Note: the PDK is modified. The flow below ran on ASAP7 with modified .lib files, in which the cells' delays, pin capacitances and power were randomly rescaled. The results are therefore not those of the original ASAP7. The other PDK files (.lef, .gds, wire RC) are unchanged.

### src/rtl/plic_claim_ctrl.sv
// Per-core PLIC claim/complete responder: latches the claimed source ID per core and
// masks it from the routing stage until the matching completion arrives.
module plic_claim_ctrl #(
  parameter int unsigned NIRQ  = 18,
  parameter int unsigned NCORE = 4,
  parameter int unsigned SRC_W = $clog2(NIRQ)
) (
  input  logic                        clk,
  input  logic                        rst_n,
  input  logic [NCORE-1:0]            external_int,
  input  logic [NCORE-1:0][SRC_W-1:0] intr_src,
  input  logic [NIRQ-1:0]             s2b_intr_en,
  output logic [NIRQ-1:0]             intr_en_gated,
  output logic [NIRQ-1:0]             irq_in_service,
  input  logic [NCORE-1:0]            claim_valid,
  output logic [NCORE-1:0]            claim_rvalid,
  output logic [NCORE-1:0][SRC_W-1:0] claim_rid,
  output logic [NCORE-1:0]            claim_rnone,
  input  logic [NCORE-1:0]            complete_valid,
  input  logic [NCORE-1:0][SRC_W-1:0] complete_id,
  output logic [NCORE-1:0]            cmpl_err,
  input  logic [NCORE-1:0]            cmpl_err_clr
);

  typedef enum logic {
    ST_IDLE    = 1'b0,
    ST_CLAIMED = 1'b1
  } state_e;

  localparam logic [SRC_W:0] LP_NIRQ = (SRC_W+1)'(NIRQ);

  state_e                      r_state     [NCORE];
  state_e                      w_state_nxt [NCORE];
  logic [NCORE-1:0][SRC_W-1:0] r_held_id;
  logic [NCORE-1:0][SRC_W-1:0] w_held_nxt;
  logic [NCORE-1:0]            r_rvalid;
  logic [NCORE-1:0]            w_rvalid_nxt;
  logic [NCORE-1:0][SRC_W-1:0] r_rid;
  logic [NCORE-1:0][SRC_W-1:0] w_rid_nxt;
  logic [NCORE-1:0]            r_rnone;
  logic [NCORE-1:0]            w_rnone_nxt;
  logic [NCORE-1:0]            r_err;
  logic [NCORE-1:0]            w_err_nxt;
  logic [NIRQ-1:0]             r_in_service;
  logic [NIRQ-1:0]             w_in_service_nxt;
  logic [NCORE-1:0]            w_cmpl_ok;
  logic [NCORE-1:0]            w_cmpl_bad;
  logic [NCORE-1:0]            w_src_ok;

  // Completion resolves first so a same-cycle claim sees the post-complete state.
  always_comb begin
    w_state_nxt  = r_state;
    w_held_nxt   = r_held_id;
    w_rvalid_nxt = '0;
    w_rid_nxt    = r_rid;
    w_rnone_nxt  = '0;
    w_err_nxt    = r_err;
    w_cmpl_ok    = '0;
    w_cmpl_bad   = '0;
    w_src_ok     = '0;
    for (int unsigned c = 0; c < NCORE; c++) begin
      w_cmpl_ok[c]  = complete_valid[c] && (r_state[c] == ST_CLAIMED) &&
                      (complete_id[c] == r_held_id[c]);
      w_cmpl_bad[c] = complete_valid[c] && !w_cmpl_ok[c];
      w_src_ok[c]   = external_int[c] && ({1'b0, intr_src[c]} < LP_NIRQ);

      if (w_cmpl_ok[c]) begin
        w_state_nxt[c] = ST_IDLE;
        w_held_nxt[c]  = '0;
      end

      if (claim_valid[c]) begin
        w_rvalid_nxt[c] = 1'b1;
        if (w_state_nxt[c] == ST_CLAIMED) begin
          w_rid_nxt[c] = r_held_id[c];
        end else if (w_src_ok[c]) begin
          w_rid_nxt[c]   = intr_src[c];
          w_state_nxt[c] = ST_CLAIMED;
          w_held_nxt[c]  = intr_src[c];
        end else begin
          w_rid_nxt[c]   = '0;
          w_rnone_nxt[c] = 1'b1;
        end
      end

      w_err_nxt[c] = w_cmpl_bad[c] | (r_err[c] & ~cmpl_err_clr[c]);
    end
  end

  // Mask is built from next state so claim/complete take effect on the mask one cycle later.
  always_comb begin
    w_in_service_nxt = '0;
    for (int unsigned j = 0; j < NIRQ; j++) begin
      for (int unsigned c = 0; c < NCORE; c++) begin
        if ((w_state_nxt[c] == ST_CLAIMED) && (w_held_nxt[c] == SRC_W'(j))) begin
          w_in_service_nxt[j] = 1'b1;
        end
      end
    end
  end

  always_ff @(posedge clk or negedge rst_n) begin
    if (!rst_n) begin
      for (int unsigned c = 0; c < NCORE; c++) begin
        r_state[c] <= ST_IDLE;
      end
      r_held_id    <= '0;
      r_rvalid     <= '0;
      r_rid        <= '0;
      r_rnone      <= '0;
      r_err        <= '0;
      r_in_service <= '0;
    end else begin
      for (int unsigned c = 0; c < NCORE; c++) begin
        r_state[c] <= w_state_nxt[c];
      end
      r_held_id    <= w_held_nxt;
      r_rvalid     <= w_rvalid_nxt;
      r_rid        <= w_rid_nxt;
      r_rnone      <= w_rnone_nxt;
      r_err        <= w_err_nxt;
      r_in_service <= w_in_service_nxt;
    end
  end

  assign irq_in_service = r_in_service;
  assign intr_en_gated  = s2b_intr_en & ~r_in_service;
  assign claim_rvalid   = r_rvalid;
  assign claim_rid      = r_rid;
  assign claim_rnone    = r_rnone;
  assign cmpl_err       = r_err;

endmodule

### config.mk
export PLATFORM = asap7
export DESIGN_NAME = plic_claim_ctrl
export DESIGN_NICKNAME = d
export VERILOG_FILES = /design/src/rtl/plic_claim_ctrl.sv
export SDC_FILE = /design/constraint.sdc
export NUM_CORES = 1
export LEC_CHECK = 0
export ABC_AREA = 1
export BUFFER_PORTS_ARGS = -buffer_cell BUFx2_ASAP7_75t_R
export CAP_MARGIN = 25
export CORE_UTILIZATION = 61
export CORNER = TC
export CTS_CLUSTER_DIAMETER = 25
export CTS_CLUSTER_SIZE = 10
export DETAILED_ROUTE_END_ITERATION = 16
export GPL_TIMING_DRIVEN = 1
export PLACE_DENSITY = 0.85
export SETUP_SLACK_MARGIN = 2.0
export SLEW_MARGIN = 20
export SYNTH_ARGS = -nofsm -noshare
export SYNTH_HDL_FRONTEND = slang
export SYNTH_SLANG_ARGS = --single-unit
export TC_NLDM_LIB_FILES = /design/modified/asap7sc7p5t_AO_RVT_TT_nldm_211120.lib /design/modified/asap7sc7p5t_INVBUF_RVT_TT_nldm_220122.lib /design/modified/asap7sc7p5t_OA_RVT_TT_nldm_211120.lib /design/modified/asap7sc7p5t_SIMPLE_RVT_TT_nldm_211120.lib /design/modified/asap7sc7p5t_SEQ_RVT_TT_nldm_220123.lib
### constraint.sdc
# times in ps, capacitances in fF
create_clock -name clk -period 580 [get_ports clk]
set_input_delay 116 -clock clk [delete_from_list [all_inputs] [get_ports clk]]
set_output_delay 116 -clock clk [all_outputs]
set_load 1 [all_outputs]
### asap7_excerpts/config.mk
# From asap7/config.mk (excerpt)
# A value set with ?= is a default, which the design's own settings replace.
export DONT_USE_CELLS          = *x1p*_ASAP7* *xp*_ASAP7*
export DONT_USE_CELLS          += SDF* ICG*
export PLACE_DENSITY ?= 0.60
export MIN_ROUTING_LAYER       ?= M2
export MIN_CLK_ROUTING_LAYER   ?= M4
export MAX_ROUTING_LAYER       ?= M7
### asap7_excerpts/tech.lef
# From asap7/lef/asap7_tech_1x_201209.lef (excerpt)
LAYER M1
  TYPE ROUTING ;
  DIRECTION VERTICAL ;
  PITCH 0.036 ;
  WIDTH 0.018 ;
END M1
LAYER M2
  TYPE ROUTING ;
  DIRECTION HORIZONTAL ;
  WIDTH 0.018 ;
  PITCH 0.045 0.036 ;
END M2
LAYER M3
  TYPE ROUTING ;
  DIRECTION VERTICAL ;
  PITCH 0.036 ;
  WIDTH 0.018 ;
END M3
LAYER M4
  TYPE ROUTING ;
  DIRECTION HORIZONTAL ;
  PITCH 0.048 ;
  WIDTH 0.024 ;
END M4
LAYER M5
  TYPE ROUTING ;
  DIRECTION VERTICAL ;
  PITCH 0.048 ;
  WIDTH 0.024 ;
END M5
LAYER M6
  TYPE ROUTING ;
  DIRECTION HORIZONTAL ;
  PITCH 0.064 ;
  WIDTH 0.032 ;
END M6
LAYER M7
  TYPE ROUTING ;
  DIRECTION VERTICAL ;
  PITCH 0.064 ;
  WIDTH 0.032 ;
  TYPE ROUTING ;
  DIRECTION VERTICAL ;
END M7
# From asap7/lef/asap7sc7p5t_28_R_1x_220121a.lef (excerpt)
SITE asap7sc7p5t
  CLASS CORE ;
  SIZE 0.054 BY 0.270 ;
END asap7sc7p5t
### asap7_excerpts/setRC.tcl
# From asap7/setRC.tcl (excerpt)
# kohm/um and fF/um, for estimates until the routed wires are extracted.
set_layer_rc -layer M2 -resistance 4.62311E-02 -capacitance 1.84542E-01
set_layer_rc -layer M3 -resistance 3.63251E-02 -capacitance 1.53955E-01
set_layer_rc -layer M4 -resistance 2.03083E-02 -capacitance 1.89434E-01
set_layer_rc -layer M5 -resistance 1.93005E-02 -capacitance 1.71593E-01
set_layer_rc -layer M6 -resistance 1.18619E-02 -capacitance 1.76146E-01
set_layer_rc -layer M7 -resistance 1.25311E-02 -capacitance 1.47030E-01
set_wire_rc -signal -resistance 3.23151E-02 -capacitance 1.73323E-01
set_wire_rc -clock -resistance 5.13971E-02 -capacitance 1.44549E-01
### asap7_excerpts/modified/cells.lib
/* modified .lib (not the original values) */
/* An excerpt, not the whole library; the values are the modified ones that the flow read. It holds,
   for a selection of cell families, the type with the most total area after synthesis of run 1.
   Some cells of the worst setup path after layout of run 1 are included. Some of that path's arcs
   have their delay table, with only the index points near the path's slews and loads. Of an arc's
   conditions, only those that set its delay on the path are kept. The other tables are samples, cut
   to their first index points. All files have the units and conditions of the first. Other cells,
   attributes and tables are omitted. */
/* /design/modified/asap7sc7p5t_AO_RVT_TT_nldm_211120.lib (modified) */
library (asap7sc7p5t_AO_RVT_TT_nldm_211120) {
  delay_model : table_lookup;
  capacitive_load_unit (1,ff);
  leakage_power_unit : "1pW";
  time_unit : "1ps";
  voltage_unit : "1V";
  nom_voltage : 0.7;
  lu_table_template (delay_template_7x7_x1) {
    variable_1 : input_net_transition;
    variable_2 : total_output_net_capacitance;
  }
  cell (AOI21x1_ASAP7_75t_R) {
    area : 0.11664;
    leakage_power () {
      value : 129.498;
    }
    pin (Y) {
      direction : output;
      function : "(!A1 * !B) + (!A2 * !B)";
      max_capacitance : 23.04;
      timing () {
        related_pin : "A2";
        timing_sense : negative_unate;
        timing_type : combinational;
        cell_rise (delay_template_7x7_x1) {
          index_1 ("20, 40");
          index_2 ("1.44, 2.88, 5.76, 11.52");
          values ( \
            "13.3924, 17.7974, 26.5159, 43.8903", \
            "16.6578, 21.7143, 30.6702, 48.0571" \
          );
        }
      }
    }
    pin (A1) {
      direction : input;
      capacitance : 1.07914;
    }
    pin (A2) {
      direction : input;
      capacitance : 0.93439;
    }
    pin (B) {
      direction : input;
      capacitance : 1.10034;
    }
  }
}
/* /design/modified/asap7sc7p5t_INVBUF_RVT_TT_nldm_220122.lib (modified) */
library (asap7sc7p5t_INVBUF_RVT_TT_nldm_211120) {
  lu_table_template (delay_template_7x7_x1) {
    variable_1 : input_net_transition;
    variable_2 : total_output_net_capacitance;
  }
  power_lut_template (power_template_7x7_x1) {
    variable_1 : input_transition_time;
    variable_2 : total_output_net_capacitance;
  }
  cell (BUFx12f_ASAP7_75t_R) {
    area : 0.26244;
    leakage_power () {
      value : 728.505;
    }
    pin (Y) {
      direction : output;
      function : "A";
      max_capacitance : 368.64;
    }
    pin (A) {
      direction : input;
      capacitance : 1.75716;
    }
  }
  cell (BUFx2_ASAP7_75t_R) {
    area : 0.0729;
    pin (Y) {
      direction : output;
      function : "A";
      max_capacitance : 92.16;
      timing () {
        related_pin : "A";
        timing_sense : positive_unate;
        timing_type : combinational;
        cell_fall (delay_template_7x7_x1) {
          index_1 ("5, 10, 20");
          index_2 ("1.44, 2.88");
          values ( \
            "16.8068, 19.5811", \
            "18.3404, 21.1345", \
            "21.6892, 24.4054" \
          );
        }
      }
    }
    pin (A) {
      direction : input;
      capacitance : 0.400709;
    }
  }
  cell (INVx1_ASAP7_75t_R) {
    area : 0.04374;
    leakage_power () {
      value : 43.9966;
    }
    pin (Y) {
      direction : output;
      function : "!A";
      max_capacitance : 46.08;
      internal_power () {
        related_pin : "A";
        rise_power (power_template_7x7_x1) {
          index_1 ("5, 10");
          index_2 ("0.72, 1.44, 2.88");
          values ( \
            "0.0996923, 0.102301, 0.104063", \
            "0.0953143, 0.0977752, 0.0985287" \
          );
        }
      }
    }
    pin (A) {
      direction : input;
      capacitance : 0.632327;
    }
  }
  cell (INVx2_ASAP7_75t_R) {
    area : 0.05832;
    pin (Y) {
      direction : output;
      function : "!A";
      max_capacitance : 92.16;
      timing () {
        related_pin : "A";
        timing_sense : negative_unate;
        timing_type : combinational;
        cell_fall (delay_template_7x7_x1) {
          index_1 ("20, 40, 80");
          index_2 ("5.76, 11.52, 23.04");
          values ( \
            "13.7611, 20.8461, 35.0681", \
            "18.4159, 26.42, 40.5782", \
            "24.8068, 35.5452, 51.6061" \
          );
        }
      }
    }
    pin (A) {
      direction : input;
      capacitance : 1.21667;
    }
  }
}
/* /design/modified/asap7sc7p5t_OA_RVT_TT_nldm_211120.lib (modified) */
library (asap7sc7p5t_OA_RVT_TT_nldm_211120) {
  lu_table_template (delay_template_7x7_x1) {
    variable_1 : input_net_transition;
    variable_2 : total_output_net_capacitance;
  }
  cell (OA21x2_ASAP7_75t_R) {
    area : 0.10206;
    leakage_power () {
      value : 192.048;
    }
    pin (Y) {
      direction : output;
      function : "(A1 * B) + (A2 * B)";
      max_capacitance : 92.16;
      timing () {
        related_pin : "A1";
        timing_sense : positive_unate;
        timing_type : combinational;
        cell_rise (delay_template_7x7_x1) {
          index_1 ("5, 10, 20");
          index_2 ("1.44, 2.88");
          values ( \
            "23.1384, 27.184", \
            "24.8068, 28.8496", \
            "28.4381, 32.4195" \
          );
        }
      }
    }
    pin (A1) {
      direction : input;
      capacitance : 0.499216;
    }
    pin (A2) {
      direction : input;
      capacitance : 0.526402;
    }
    pin (B) {
      direction : input;
      capacitance : 0.515389;
    }
  }
}
/* /design/modified/asap7sc7p5t_SIMPLE_RVT_TT_nldm_211120.lib (modified) */
library (asap7sc7p5t_SIMPLE_RVT_TT_nldm_211120) {
  lu_table_template (delay_template_7x7_x1) {
    variable_1 : input_net_transition;
    variable_2 : total_output_net_capacitance;
  }
  power_lut_template (power_template_7x7_x1) {
    variable_1 : input_transition_time;
    variable_2 : total_output_net_capacitance;
  }
  cell (AND2x2_ASAP7_75t_R) {
    area : 0.08748;
    leakage_power () {
      value : 227.675;
    }
    pin (Y) {
      direction : output;
      function : "(A * B)";
      max_capacitance : 92.16;
      timing () {
        related_pin : "A";
        timing_sense : positive_unate;
        timing_type : combinational;
        cell_rise (delay_template_7x7_x1) {
          index_1 ("5, 10");
          index_2 ("1.44, 2.88");
          values ( \
            "15.1086, 17.8946", \
            "16.0504, 18.828" \
          );
        }
      }
    }
    pin (A) {
      direction : input;
      capacitance : 0.352828;
    }
    pin (B) {
      direction : input;
      capacitance : 0.384215;
    }
  }
  cell (NAND2x1_ASAP7_75t_R) {
    area : 0.08748;
    leakage_power () {
      value : 107.658;
    }
    pin (Y) {
      direction : output;
      function : "(!A) + (!B)";
      max_capacitance : 46.08;
    }
    pin (A) {
      direction : input;
      capacitance : 0.901067;
    }
    pin (B) {
      direction : input;
      capacitance : 0.901201;
    }
  }
  cell (NAND2x2_ASAP7_75t_R) {
    area : 0.1458;
    pin (Y) {
      direction : output;
      function : "(!A) + (!B)";
      max_capacitance : 92.16;
      timing () {
        related_pin : "A";
        timing_sense : negative_unate;
        timing_type : combinational;
        cell_rise (delay_template_7x7_x1) {
          index_1 ("10, 20");
          index_2 ("1.44, 2.88");
          values ( \
            "8.76109, 10.9472", \
            "11.4217, 13.6437" \
          );
        }
      }
    }
    pin (A) {
      direction : input;
      capacitance : 1.74907;
    }
    pin (B) {
      direction : input;
      capacitance : 1.85596;
    }
  }
  cell (NOR2x1_ASAP7_75t_R) {
    area : 0.08748;
    leakage_power () {
      value : 103.399;
    }
    pin (Y) {
      direction : output;
      function : "(!A * !B)";
      max_capacitance : 46.08;
      internal_power () {
        related_pin : "B";
        rise_power (power_template_7x7_x1) {
          index_1 ("5, 10, 20");
          index_2 ("0.72, 1.44");
          values ( \
            "0.212115, 0.216272", \
            "0.205391, 0.211787", \
            "0.200773, 0.204182" \
          );
        }
      }
    }
    pin (A) {
      direction : input;
      capacitance : 0.821115;
    }
    pin (B) {
      direction : input;
      capacitance : 0.834088;
    }
  }
  cell (NOR3x1_ASAP7_75t_R) {
    area : 0.16038;
    pin (Y) {
      direction : output;
      function : "(!A * !B * !C)";
      max_capacitance : 46.08;
      timing () {
        related_pin : "A";
        timing_sense : negative_unate;
        timing_type : combinational;
        cell_rise (delay_template_7x7_x1) {
          index_1 ("5, 10, 20");
          index_2 ("1.44, 2.88");
          values ( \
            "7.89822, 11.6706", \
            "8.82746, 12.5718", \
            "10.6848, 14.4451" \
          );
        }
      }
      timing () {
        related_pin : "C";
        timing_sense : negative_unate;
        timing_type : combinational;
        cell_rise (delay_template_7x7_x1) {
          index_1 ("40, 80");
          index_2 ("0.72, 1.44");
          values ( \
            "12.248, 14.4623", \
            "14.6858, 17.3584" \
          );
        }
      }
    }
    pin (A) {
      direction : input;
      capacitance : 1.07899;
    }
    pin (B) {
      direction : input;
      capacitance : 1.04813;
    }
    pin (C) {
      direction : input;
      capacitance : 1.01286;
    }
  }
  cell (OR2x2_ASAP7_75t_R) {
    area : 0.08748;
    leakage_power () {
      value : 153.19;
    }
    pin (Y) {
      direction : output;
      function : "(A) + (B)";
      max_capacitance : 92.16;
      timing () {
        related_pin : "A";
        timing_sense : positive_unate;
        timing_type : combinational;
        cell_rise (delay_template_7x7_x1) {
          index_1 ("5, 10, 20");
          index_2 ("1.44, 2.88, 5.76");
          values ( \
            "17.5687, 20.7722, 26.5029", \
            "19.2439, 22.4625, 28.1959", \
            "22.4414, 25.6185, 31.3495" \
          );
        }
      }
    }
    pin (A) {
      direction : input;
      capacitance : 0.410441;
    }
    pin (B) {
      direction : input;
      capacitance : 0.421819;
    }
  }
  cell (TIEHIx1_ASAP7_75t_R) {
    area : 0.04374;
    leakage_power () {
      value : 1.42924;
    }
    pin (H) {
      direction : output;
      function : "1";
    }
  }
  cell (XNOR2x2_ASAP7_75t_R) {
    area : 0.16038;
    leakage_power () {
      value : 219.979;
    }
    pin (Y) {
      direction : output;
      function : "(A * B) + (!A * !B)";
      max_capacitance : 92.16;
      timing () {
        related_pin : "A";
        timing_sense : negative_unate;
        timing_type : combinational;
        when : "!B";
        cell_rise (delay_template_7x7_x1) {
          index_1 ("5, 10");
          index_2 ("1.44, 2.88");
          values ( \
            "25.1723, 28.059", \
            "26.3401, 29.2191" \
          );
        }
      }
    }
    pin (A) {
      direction : input;
      capacitance : 0.81703;
    }
    pin (B) {
      direction : input;
      capacitance : 0.789892;
    }
  }
}
/* /design/modified/asap7sc7p5t_SEQ_RVT_TT_nldm_220123.lib (modified) */
library (asap7sc7p5t_SEQ_RVT_TT_nldm_220123) {
  lu_table_template (delay_template_7x7) {
    variable_1 : input_net_transition;
    variable_2 : total_output_net_capacitance;
  }
  power_lut_template (passive_power_template_7x1) {
    variable_1 : input_transition_time;
  }
  cell (DFFASRHQNx1_ASAP7_75t_R) {
    area : 0.37908;
    leakage_power () {
      value : 320.296;
    }
    pin (QN) {
      direction : output;
      function : "IQN";
      max_capacitance : 46.08;
      timing () {
        related_pin : "CLK";
        timing_sense : non_unate;
        timing_type : rising_edge;
        cell_rise (delay_template_7x7) {
          index_1 ("5, 10");
          index_2 ("0.72, 1.44, 2.88");
          values ( \
            "33.8488, 37.2719, 42.9011", \
            "34.9871, 38.4091, 44.0421" \
          );
        }
      }
    }
    pin (CLK) {
      direction : input;
      capacitance : 0.342545;
      internal_power () {
        when : "(!D * !RESETN * !SETN * !QN)";
        rise_power (passive_power_template_7x1) {
          index_1 ("5, 10, 20");
          values ( \
            "0.18424, 0.182235, 0.178867" \
          );
        }
      }
    }
    pin (D) {
      direction : input;
      capacitance : 0.415642;
    }
    pin (RESETN) {
      direction : input;
      capacitance : 0.547445;
    }
    pin (SETN) {
      direction : input;
      capacitance : 0.798793;
    }
    ff (IQN,IQNN) {
      clear : "!SETN";
      clocked_on : "CLK";
      next_state : "!D";
      preset : "!RESETN";
    }
  }
}
The following results are with the modified .lib, not the original.
# Use of the excerpt's cells after synthesis of run 1
# synth_cells_by_type
cell_type	n	area_um2
DFFASRHQNx1	74	28.052
NOR2x1	151	13.209
NOR3x1	77	12.349
INVx1	131	5.730
AOI21x1	35	4.082
NAND2x1	46	4.024
NAND2x2	26	3.791
AND2x2	30	2.624
XNOR2x2	7	1.123
INVx2	14	0.816
BUFx12f	2	0.525
BUFx2	6	0.437
OA21x2	1	0.102
OR2x2	1	0.087
TIEHIx1	1	0.044
other types (15)	65	8.763
total	667	85.760

# Worst setup path after layout of run 1, arc by arc
# With extracted wires. A load is pins plus wire; the timer also models wire resistance, so a delay can differ from the table's value at that load.
# layout_path_start
path_type	input to register
input_arrival_ps	116.0
# layout_path_arcs
cell_type	pins	edges	input_wire_delay_ps	input_slew_ps	load_fF	arc_delay_ps
BUFx2	A -> Y	fall -> fall	0.0	0.1	0.93	14.3
XNOR2x2	A -> Y	fall -> rise	0.1	7.1	0.81	24.4
NOR2x1	A -> Y	rise -> fall	0.0	8.5	2.76	10.7
NAND3x2	B -> Y	fall -> rise	0.5	16.2	12.64	28.4
NAND2x2	B -> Y	rise -> fall	0.7	51.3	7.30	20.2
AOI21x1	A2 -> Y	fall -> rise	0.5	26.4	5.10	25.4
NOR2x1	B -> Y	rise -> fall	0.9	50.0	2.11	15.9
NOR3x1	A -> Y	fall -> rise	0.2	17.4	2.38	12.6
INVx2	A -> Y	rise -> fall	0.2	20.0	13.57	22.2
NOR3x1	C -> Y	fall -> rise	2.2	40.3	0.81	12.5
NOR2x1	A -> Y	rise -> fall	0.0	12.9	1.88	10.0
NAND2x2	A -> Y	fall -> rise	0.2	12.2	0.57	8.0
# layout_capture
arrival_time_ps	326.1
required_time_ps	621.0
slack_ps	294.9

The following results are with the modified .lib, not the original.
==> key figures, run 1 <==
Route
  – Initial drt markers: 53
  – Vias/cell: a little under 6
  – DR WL/cell: approximately 1.6 um
  – Remaining DRCs: 0
  – DR vias: slightly below 6,000
  – Post-DRT Antenna Nets: 0
  – Pre-Repair DR Iteration Count: 3
  – Final WL: approximately 1.6 mm

Clock tree
  – Reg clk slew, reported paths: ~18 ps
  – Max Buffers Root-to-Sink: 2
  – Worst skew pair latency: between 50 and 60 ps
  – Resized cells post-CTS: 0
  – Cts bufs inserted: 9
  – Clk Tree Root Cell: BUFx4
  – TritonCTS clock tree: done
  – Hold_buf cts: 0
  – H-Tree Depth: 3
  – Post CTS Setup Buffer Count: 0
  – CTS Sinks: between 70 and 80

Synthesis
  – Synth Flop Type: DFFASRHQNx1
  – Post-synthesis cell area: between 80 and 90 um2
  – Area leader, netlist: DFFASRHQNx1
  – Yosys cell types: 30
  – Average size of a mapped cell: around 0.13 um2
  – Top-area cell type share of the netlist area: 0.327
  – Synth Warn #: 1
  – Post-synthesis cell count: 667
  – Top cells by area, synth: DFFASRHQNx1, NOR2x1, NOR3x1, INVx1, AOI21x1
  – Seq/Total Area, Yosys: 0.327
  – Asr flop ratio synth: 1.00
  – Register bit count reported by yosys: 74

Placed design
  – GPL Wtd Cong: approximately 0.59
  – Port-buffer cells: roughly 140
  – Setup Slack @ Placement: about 240 ps
  – DP HPWL: 1.32 mm

Min path
  – Hold path depth: 3
  – Hold_sp: claim_rid[3]
  – Endpoint, Worst Hold: claim_rid[3]
  – Worst Hold Class: reg -> reg

Global routing
  – Gr ovfl total: 0
  – Largest net degree at the start of global routing: 75
  – Top Usage Layer GRT: M2
  – First-pass GRT wire length: ~2.6 mm
  – GR M4 Demand/Resource: 0.0304
  – M3 GRT Util: 0.205
  – All-Layer GR Usage: 0.103
  – Vias in the first global route: approximately 5,700
  – GR Util M2: 0.230

Final layout
  – Share of layout cells above drive strength 1: 0.310
  – Fill cells: 740
  – Reg area: 28.1 um2
  – Area grow syn2layout: 20.4%
  – Diode count: 0
  – Nets@finish: just under 1,000
  – Area of the multi-input gates: ~50 um2

Outcome
  – Run status: finished, final reports clean

Critical path
  – R2R depth: 11
  – Critical path arrival: ~330 ps
  – R2R Path Start: r_held_id[5]
  – Critical path required time: approximately 620 ps
  – Critical path peak fanout: 12
  – R2R Setup Slk: ~330 ps
  – CP endpoint kind: flip-flop
  – CP Class: in -> reg
  – CP startpoint kind: input pin
  – RR Endpoint: irq_in_service[14]

STA
  – Count of final setup violators: 0
  – Worst hold slack: roughly 45 ps
  – Hold Violations, Final: 0
  – RSZ-0062 raised after global routing: false
  – Worst Skew: between 2 and 3 ps
  – Post-route clock period utilization: 0.492
  – Setup TNS: 0 ps
  – Relative slew slack: 0.697
  – Post-route minimum period: 285 ps
  – Fmax: around 3500 MHz
  – Max-slew violation count: 0
  – Measured slew at the worst slew-check pin: approximately 97 ps
  – Final WS setup: just under 300 ps

Power
  – Cell Pwr Density: 8620 nW/um2
  – Switching fraction of total power: 0.526
  – Flop pwr share: 0.201
  – Logic pwr share: 0.683
  – Leakage power total: about 0.074 uW
  – Worst IR Drop VDD: 3.33 mV
  – Switch Pwr: between 400 and 500 uW
  – Power Internal: 422 uW
  – Clock group share of total power: 0.117
  – Total power: roughly 890 uW

Floorplan
  – Row count: 43
  – Die area: between 150 and 200 um2
  – Die height: 13.9 um
  – Initial core utilization: 0.625
  – Core Area: ~140 um2
  – I/O pins: about 140
  – Die width: ~14 um

Flow run
  – Max-Cap Viols: 0
-- worst max path at each step --
stage                          startpoint            endpoint  slack (ps)
after CTS                  complete_id[9]  irq_in_service[14]         299
after floorplan           complete_id[14]  irq_in_service[13]         283
after global placement     complete_id[9]  irq_in_service[14]         251
after detailed placement   complete_id[9]  irq_in_service[10]         244
after global routing       complete_id[8]   irq_in_service[1]         290
final                      complete_id[9]  irq_in_service[14]         295
-- cells in the mapped netlist (3+ instances only) --
library cell    n
NAND2x1        46
INVx1         131
XNOR2x1         3
AOI22x1         5
NAND3x2         3
AOI21x1        35
NOR3x1         77
NOR2x1        151
INVx3           7
XNOR2x2         7
BUFx2           6
INVx2          14
AO21x1          5
AO22x1          4
AND2x2         30
NAND2x2        26
XOR2x2          5
DFFASRHQNx1    74
NOR2x2         16
AND3x1          8
-- critical path, cell delays in order --
cell     delay, ps
BUFx2           14
XNOR2x2         24
NOR2x1          11
NAND3x2         28
NAND2x2         20
AOI21x1         25
NOR2x1          16
NOR3x1          13
INVx2           22
NOR3x1          13
NOR2x1          10
NAND2x2          8
-- power groups by stage --
stage | combinational, uW | sequential, uW | clock [uW]
floorplan | 527 | 175 | 0
global placement | 595 | 180 | 0
detailed placement | 606 | 181 | 0
CTS | 608 | 179 | 105
global route | 641 | 182 | 110
finish | 607 | 179 | 104
-- metal layers --
| metal | part of all wire | up-vias | wire length (um) |
|---|---|---|---|
| M4 | 0.11 | 72 | 171 |
| M6 | 0 | 0 | 0 |
| M3 | 0.48 | 355 | 753 |
| M5 | 0.052 | 0 | 82 |
| M7 | 0 | - | 0 |
| M1 | - | 2344 | - |
| M2 | 0.36 | 3057 | 573 |
-- metrics by stage --
step                area [um2]   util  std cells
finish                     103  0.752        977
global route               103  0.752        977
CTS                        103  0.748        975
detailed placement         101  0.733        959
global placement           101  0.733        959
floorplan                 89.0      -        740
-- registers in the layout, indices dropped and copies added, names as in the netlist --
name / flops
claim_rid: 20
claim_rnone: 4
claim_rvalid: 4
cmpl_err: 4
irq_in_service: 18
r_held_id: 20
r_state: 4
-- logic make-up (layout without fill, tap and decap cells) --
kind of cell,count (synthesis),in the layout,synth area share
XOR/XNOR,15,15,0.0286
buffers and inverters,165,316,0.100
flip-flops,74,74,0.327
other,1,74,0.000510
AO/OA/AOI/OAI,50,50,0.0685
AND/OR/NAND/NOR,362,362,0.475
-- placed cells by master, fill, tap and decap left out, types with 7 or more instances in the layout --
master,Yosys,layout
AND3x1,8,8
NOR2x1,151,151
NOR2x2,16,16
NOR3x1,77,77
BUFx4,0,9
AND2x2,30,30
INVx1,131,131
DFFASRHQNx1,74,74
BUFx2,6,143
NAND2x1,46,46
INVx3,7,7
AOI21x1,35,35
NAND2x2,26,26
INVx2,14,16
TIEHIx1,1,74
XNOR2x2,7,7
-- layout make-up --
type / count / share of cell area
timing repair buffer: 145 / 0.107
inverter: 155 / 0.0710
tie: 74 / 0.0314
sequential: 74 / 0.272
clock buffer: 14 / 0.0185
clock inverter: 2 / 0.00113
tap: 86 / 0.0243
multi-input combinational: 427 / 0.475
Power figures use the tool's default switching activity.
==> run 2: changes to the inputs <==
- CORE_UTILIZATION: 61 -> 51
- PLACE_DENSITY: 0.85 -> 0.75
- clock period: 580 -> 250 ps (I/O delays scaled with it)
The following results are with the modified .lib, not the original.
==> run 2 against run 1 <==
Against the previous run: worst hold slack lost 30 ps; global-route usage shrank 1.3 points; non-clock buffer count grew 24; final area grew 2.3%; final cell count grew 3.2%; utilization shrank 11 points; combinational power grew 140%; via count is essentially flat; clock skew grew 0.91 ps; critical path depth grew 2; wire length grew 1.5%; critical endpoint is now irq_in_service[5]; largest cell class unchanged.
==> key figures, run 2 (synthesis gave the netlist of run 1 again) <==
STA
  – Post-route clock period utilization: 0.940
  – Hold Violations, Final: 0 (unchanged)
  – Count of final setup violators: 0 (unchanged)
  – Final WS setup: 15.1 ps (-280 ps)
  – RSZ-0062 raised after global routing: false
  – Fmax: 4260 MHz
  – Measured slew at the worst slew-check pin: 103 ps (+6.02 ps)
  – Worst Skew: 3.73 ps (+0.908 ps)
  – Max-slew violation count: 0 (unchanged)
  – Relative slew slack: 0.678 (-0.0188)
  – Post-route minimum period: 235 ps

Critical path
  – Critical path peak fanout: 6 (-6)
  – Max incr delay on CP: 46 ps (+18 ps)
  – Critical path required time: 292 ps (-329 ps)
  – CP endpoint kind: flip-flop
  – CP startpoint kind: flip-flop
  – Slowest cell on crit path: DFFASRHQNx1
  – Worst path most repeated cell: NOR2x1
  – CP Class: reg -> reg
  – Worst-path cell chain: XNOR2x2, NOR2x1, INVx1, NOR2x2, NOR2x2, NOR2x1, NOR3x1, NOR2x2, INVx3, NOR2x1, NAND2x1, NOR2x1, NOR2x1, NAND2x2
  – Critical path arrival: 277 ps (-49 ps)

Route
  – Remaining DRCs: 0 (unchanged)
  – Post-DRT Antenna Nets: 0 (unchanged)
  – Initial drt markers: 59 (+11%)
  – DR WL/cell: 1.59 um (-1.7%)
  – Pre-Repair DR Iteration Count: 2 (-1)
  – DR vias: 5,829 (+0.017%)
  – Final WL: 1.60 mm (+1.5%)
  – Vias/cell: 5.78 (-3.1%)

Final layout
  – Area grow syn2layout: 23.1%
  – Most common cell after layout, fill and taps aside: NOR2x1
  – Fill cells: 958 (+29%)
  – Post-Layout Cell Count: 1,008 (+3.2%)
  – Diode count: 0 (unchanged)
  – Nets@finish: 986 (+2.5%)
  – Fin util: 0.645 (-0.107)
  – Commonest non-fill, non-tap cells in the layout: NOR2x1, BUFx2, INVx1
  – Share of layout cells above drive strength 1: 0.329 (+0.0196)
  – Cell area after layout: 106 um2 (+2.3%)

Placed design
  – Port-buffer cells: 143 (unchanged)
  – GPL Wtd Cong: 0.595 (+1.0%)
  – DP HPWL: 1.35 mm (+2.6%)
  – Placed cell area: 103 um2 (+2.3%)
  – Setup Slack @ Placement: -0.185 ps (-244 ps)
  – Placed Cells: 989 (+3.1%)

Global routing
  – First-pass GRT wire length: 2.63 mm (+1.5%)
  – Largest net degree at the start of global routing: 36 (-52%)
  – Vias in the first global route: 5,620 (-1.4%)
  – All-Layer GR Usage: 0.0903 (-0.0131)
  – Gr ovfl total: 0 (unchanged)

Clock tree
  – Max Buffers Root-to-Sink: 2 (unchanged)
  – Clk Tree Root Cell: BUFx4
  – TritonCTS clock tree: done
  – H-Tree Depth: 3 (unchanged)
  – Post CTS Setup Buffer Count: 0 (unchanged)
  – CTS Sinks: 74 (unchanged)
  – Worst skew pair latency: 55 ps (about the same)
  – Cts bufs inserted: 9 (unchanged)
  – Reg clk slew, reported paths: 19 ps (about the same)

Outcome
  – Run status: finished, final reports clean

Power
  – Power Internal: 1030 uW (+140%)
  – Flop pwr share: 0.196 (-0.005)
  – Clock group share of total power: 0.123 (+0.006)
  – Cell Pwr Density: 20,000 nW/um2 (+130%)
  – Logic pwr share: 0.681 (-0.002)
  – Worst IR Drop VDD: 5.83 mV (+75%)
  – Switch Pwr: 1090 uW (+130%)
  – Leakage power total: 0.0775 uW (+4.4%)
  – Switching fraction of total power: 0.514 (-0.0113)
  – Total power: 2110 uW (+140%)

Floorplan
  – Die width: 15.0 um (+8.0%)
  – Die height: 15.0 um (+8.0%)
  – I/O pins: 144 (unchanged)
  – Die area: 224 um2 (+17%)
  – Core Area: 164 um2 (+19%)
  – Row count: 47 (+9.3%)
  – Initial core utilization: 0.524 (-0.101)

Flow run
  – Max-Cap Viols: 0 (unchanged)

Min path
  – Worst Hold Class: in -> reg
[run 2: power groups by stage]
stage                     Combinational, uW  Clock, uW  Sequential (uW)
after CTS                              1450        265              415
after detailed placement               1440          0              419
after floorplan                        1220          0              405
after global routing                   1520        277              422
after global placement                 1430          0              419
final                                  1440        260              414
[run 2: timing repair]
| action | in CTS | in global routing |
|---|---|---|
| setup endpoints to repair | 0 | 5 |
| hold buffers | 1 | 3 |
| gates resized for setup | 0 | 2 |
| endpoints found under the hold margin | 1 | 3 |
[run 2: per-stage QoR]
| stage | hold slack [ps] | setup TNS, ps |
|---|---|---|
| finish | 14.7 | 0 |
| global route | 10.4 | 0 |
| CTS | 0.733 | 0 |
| detailed placement | 44.9 | -0.185 |
| global placement | 44.5 | 0 |
| floorplan | 36.0 | 0 |
[run 2: routing by layer]
layer	track usage	up-vias	wire length (um)
M1	-	2390	-
M2	0.214	3071	652
M3	0.170	290	740
M4	0.0241	78	134
M5	0.0364	0	76
M6	0	0	0
M7	0	-	0
[run 2: area by class of cell]
cell class / instances / area (um2) / share of cell area
sequential: 74 / 28.1 / 0.266
multi-input combinational: 427 / 49.2 / 0.466
tie: 74 / 3.24 / 0.0307
timing repair buffer: 169 / 12.8 / 0.121
inverter: 155 / 7.33 / 0.0695
tap: 94 / 2.74 / 0.0260
clock buffer: 14 / 2.14 / 0.0203
clock inverter: 1 / 0.0583 / 0.000552
[run 2: final timing paths]
kind	to	cells after the start	startpoint	slack, ps
worst max-delay path	irq_in_service[5]	14	r_held_id[17]	15
worst min-delay path	cmpl_err[3]	2	complete_valid[3]	15
worst max register to register	irq_in_service[5]	14	r_held_id[17]	15
worst min register to register	claim_rid[7]	3	claim_rid[7]	45
max in group asynchronous	irq_in_service[13]	2	rst_n	169
min in group asynchronous	r_held_id[16]	1	rst_n	17
[run 2: critical path: cells and delay by family (launching register included)]
kind,cells,cell delay [ps]
xor gates and xnor gates,1,33
buffers and inverters,2,18
DFF,1,46
and+or+nand+nor,11,121
==> run 3: changes to the inputs <==
- CORE_ASPECT_RATIO: default -> 1.5
The following results are with the modified .lib, not the original.
==> run 3 against run 2 <==
Against the previous run: global-route usage is 0.27 points lower; combinational power is essentially flat; non-clock buffer count increased by 3; setup slack got worse by 0.094 ps; sequential cell count unchanged; clock-buffer cell count fell by 1; sequential share of layout area is 0.17 points lower; power is 1.4% lower; largest power group unchanged.
==> key figures, run 3 (synthesis gave the netlist of run 1 again) <==
Clock tree
  – H-Tree Depth: 3 (unchanged)
  – TritonCTS clock tree: done
  – CTS Sinks: 74 (unchanged)
  – Max Buffers Root-to-Sink: 2 (unchanged)
  – Cts bufs inserted: 9 (unchanged)
  – Clk Tree Root Cell: BUFx4
  – Worst skew pair latency: 54 ps (about the same)
  – Reg clk slew, reported paths: 20 ps (about the same)

STA
  – Final WS setup: 15.0 ps (-0.0939 ps)
  – Max-slew violation count: 0 (unchanged)
  – Worst Skew: 4.10 ps (+0.372 ps)
  – Worst hold slack: 5.03 ps (-9.66 ps)
  – Post-route clock period utilization: 0.940 (about the same)
  – Post-route minimum period: 235 ps (+0.0939 ps)
  – Count of final setup violators: 0 (unchanged)
  – Measured slew at the worst slew-check pin: 103 ps (-0.0367 ps)
  – RSZ-0062 raised after global routing: false
  – Fmax: 4260 MHz (about the same)
  – Relative slew slack: 0.678 (about the same)
  – Hold Violations, Final: 0 (unchanged)

Route
  – Final WL: 1.56 mm (-2.4%)
  – Pre-Repair DR Iteration Count: 3 (+1)
  – DR vias: 5,749 (-1.4%)
  – Remaining DRCs: 0 (unchanged)
  – Post-DRT Antenna Nets: 0 (unchanged)
  – Initial drt markers: 35 (-41%)
  – DR WL/cell: 1.51 um (-4.8%)
  – Vias/cell: 5.57 (-3.8%)

Placed design
  – GPL Wtd Cong: 0.583 (-2.0%)
  – DP HPWL: 1.35 mm (-0.16%)
  – Port-buffer cells: 143 (unchanged)
  – Setup Slack @ Placement: -1.33 ps (-1.15 ps)

Global routing
  – GR Util M2: 0.170 (-0.0445)
  – Vias in the first global route: 5,717 (+1.7%)
  – Largest net degree at the start of global routing: 30 (-17%)
  – Gr ovfl total: 0 (unchanged)
  – All-Layer GR Usage: 0.0876 (-0.00274)
  – M3 GRT Util: 0.200 (+0.0302)
  – Top Usage Layer GRT: M3
  – First-pass GRT wire length: 2.58 mm (-1.9%)
  – GR M4 Demand/Resource: 0.0238 (-0.000275)

Power
  – Cell Pwr Density: 19,600 nW/um2 (-2.0%)
  – Leakage power total: 0.0776 uW (+0.11%)
  – Total power: 2080 uW (-1.4%)
  – Worst IR Drop VDD: 6.67 mV (+14%)

Floorplan
  – Row count: 58 (+23%)
  – Core Area: 165 um2 (+0.69%)
  – Die height: 17.9 um (+19%)
  – Die area: 225 um2 (+0.47%)
  – Die width: 12.6 um (-16%)
  – Initial core utilization: 0.520 (-0.00357)
  – I/O pins: 144 (unchanged)

Critical path
  – Max incr delay on CP: 43 ps (-3 ps)
  – R2R depth: 15 (+1)
  – Critical path required time: 291 ps (about the same)
  – R2R Setup Slk: 15 ps (about the same)
  – R2R Path Start: r_held_id[19]
  – Crit. Startpoint: r_held_id[19]
  – Worst-path cell chain: INVx1, NOR2x1, NOR2x1, NOR2x1, NAND2x1, NOR2x2, NOR2x2, NOR2x1, NOR3x1, NOR2x1, NOR2x1, NAND2x1, NOR2x1, NOR2x1, NAND2x2
  – Worst path most repeated cell: NOR2x1
  – RR Endpoint: irq_in_service[5]
  – Worst Setup EP: irq_in_service[5]
  – Slowest cell on crit path: DFFASRHQNx1
  – CP Class: reg -> reg
  – CP endpoint kind: flip-flop
  – Critical path peak fanout: 6 (unchanged)
  – CP startpoint kind: flip-flop
  – Critical path arrival: 276 ps (about the same)

Min path
  – Worst Hold Class: in -> reg

Final layout
  – Diode count: 0 (unchanged)
  – Area grow syn2layout: 23.9%
  – Fill cells: 942 (-1.7%)
  – Nets@finish: 989 (+0.30%)
  – Commonest non-fill, non-tap cells in the layout: NOR2x1, BUFx2, INVx1
  – Reg area: 28.1 um2 (unchanged)
  – Most common cell after layout, fill and taps aside: NOR2x1
  – Share of layout cells above drive strength 1: 0.330 (+0.00110)
  – Area of the multi-input gates: 49.1 um2 (-0.12%)

Flow run
  – Max-Cap Viols: 0 (unchanged)

Outcome
  – Run status: finished, final reports clean
[run 3: changes by cell type in the layout (fill, tap and decap cells not counted)]
cell    change
BUFx10      -1
BUFx3       +3
BUFx6f      +1
BUFx8       -1
INVx2       +1
NOR2x1      +1
NOR2x2      -1
[run 3: layout make-up]
| class | count | share of cell area |
|---|---|---|
| Tap cell | 116 | 0.0318 |
| Tie cell | 74 | 0.0305 |
| Clock buffer | 13 | 0.0173 |
| Clock inverter | 2 | 0.00110 |
| Sequential cell | 74 | 0.264 |
| Multi-Input combinational cell | 427 | 0.462 |
| Inverter | 155 | 0.0690 |
| Timing Repair Buffer | 172 | 0.124 |
[run 3: power breakdown]
group	leakage, uW	switching [uW]	internal (uW)
Clock	0.00229	100	135
Combinational	0.0617	907	535
Sequential	0.0136	70.6	337
Total	0.0776	1080	1010
[run 3: critical path, delay by kind of cell (launching register included)]
| family | cells | cell delay [ps] |
|---|---|---|
| simple gates | 14 | 159 |
| flops | 1 | 43 |
| buf+inv | 1 | 17 |
[run 3: worst min path at each step]
stage,depth (start not counted),to,start,slack [ps]
2_1_floorplan,0,claim_rid[0],rst_n,36
3_3_place_gp,3,claim_rid[13],claim_rid[13],45
3_5_place_dp,3,claim_rid[6],claim_rid[6],45
4_1_cts,1,claim_rvalid[3],claim_valid[3],1
5_1_grt,1,claim_rvalid[2],claim_valid[2],1
6_report,1,claim_rvalid[2],claim_valid[2],5
[run 3: repair_timing]
action / in CTS / in global routing
hold buffers: 1 / 2
hold endpoints to repair: 1 / 2
gates resized for setup: 0 / 1
setup buffers: 0 / 0
endpoints found under the setup margin: 0 / 2
[run 3: through the flow]
stage          instance area (um2)   util  std cells  setup TNS, ps
2_1_floorplan                 89.0      -        740              0
3_3_place_gp                   104  0.631       1015              0
3_5_place_dp                   104  0.631       1015          -2.62
4_1_cts                        106  0.643       1031              0
5_1_grt                        106  0.644       1033              0
6_report                       106  0.644       1033              0
[run 3: routing by layer]
metal / share of wire / wire length [um] / vias to the layer above
M5: 0.045 / 71 / 0
M7: 0 / 0 / -
M1: - / - / 2397
M2: 0.34 / 528 / 3037
M6: 0 / 0 / 0
M3: 0.55 / 857 / 231
M4: 0.068 / 107 / 84
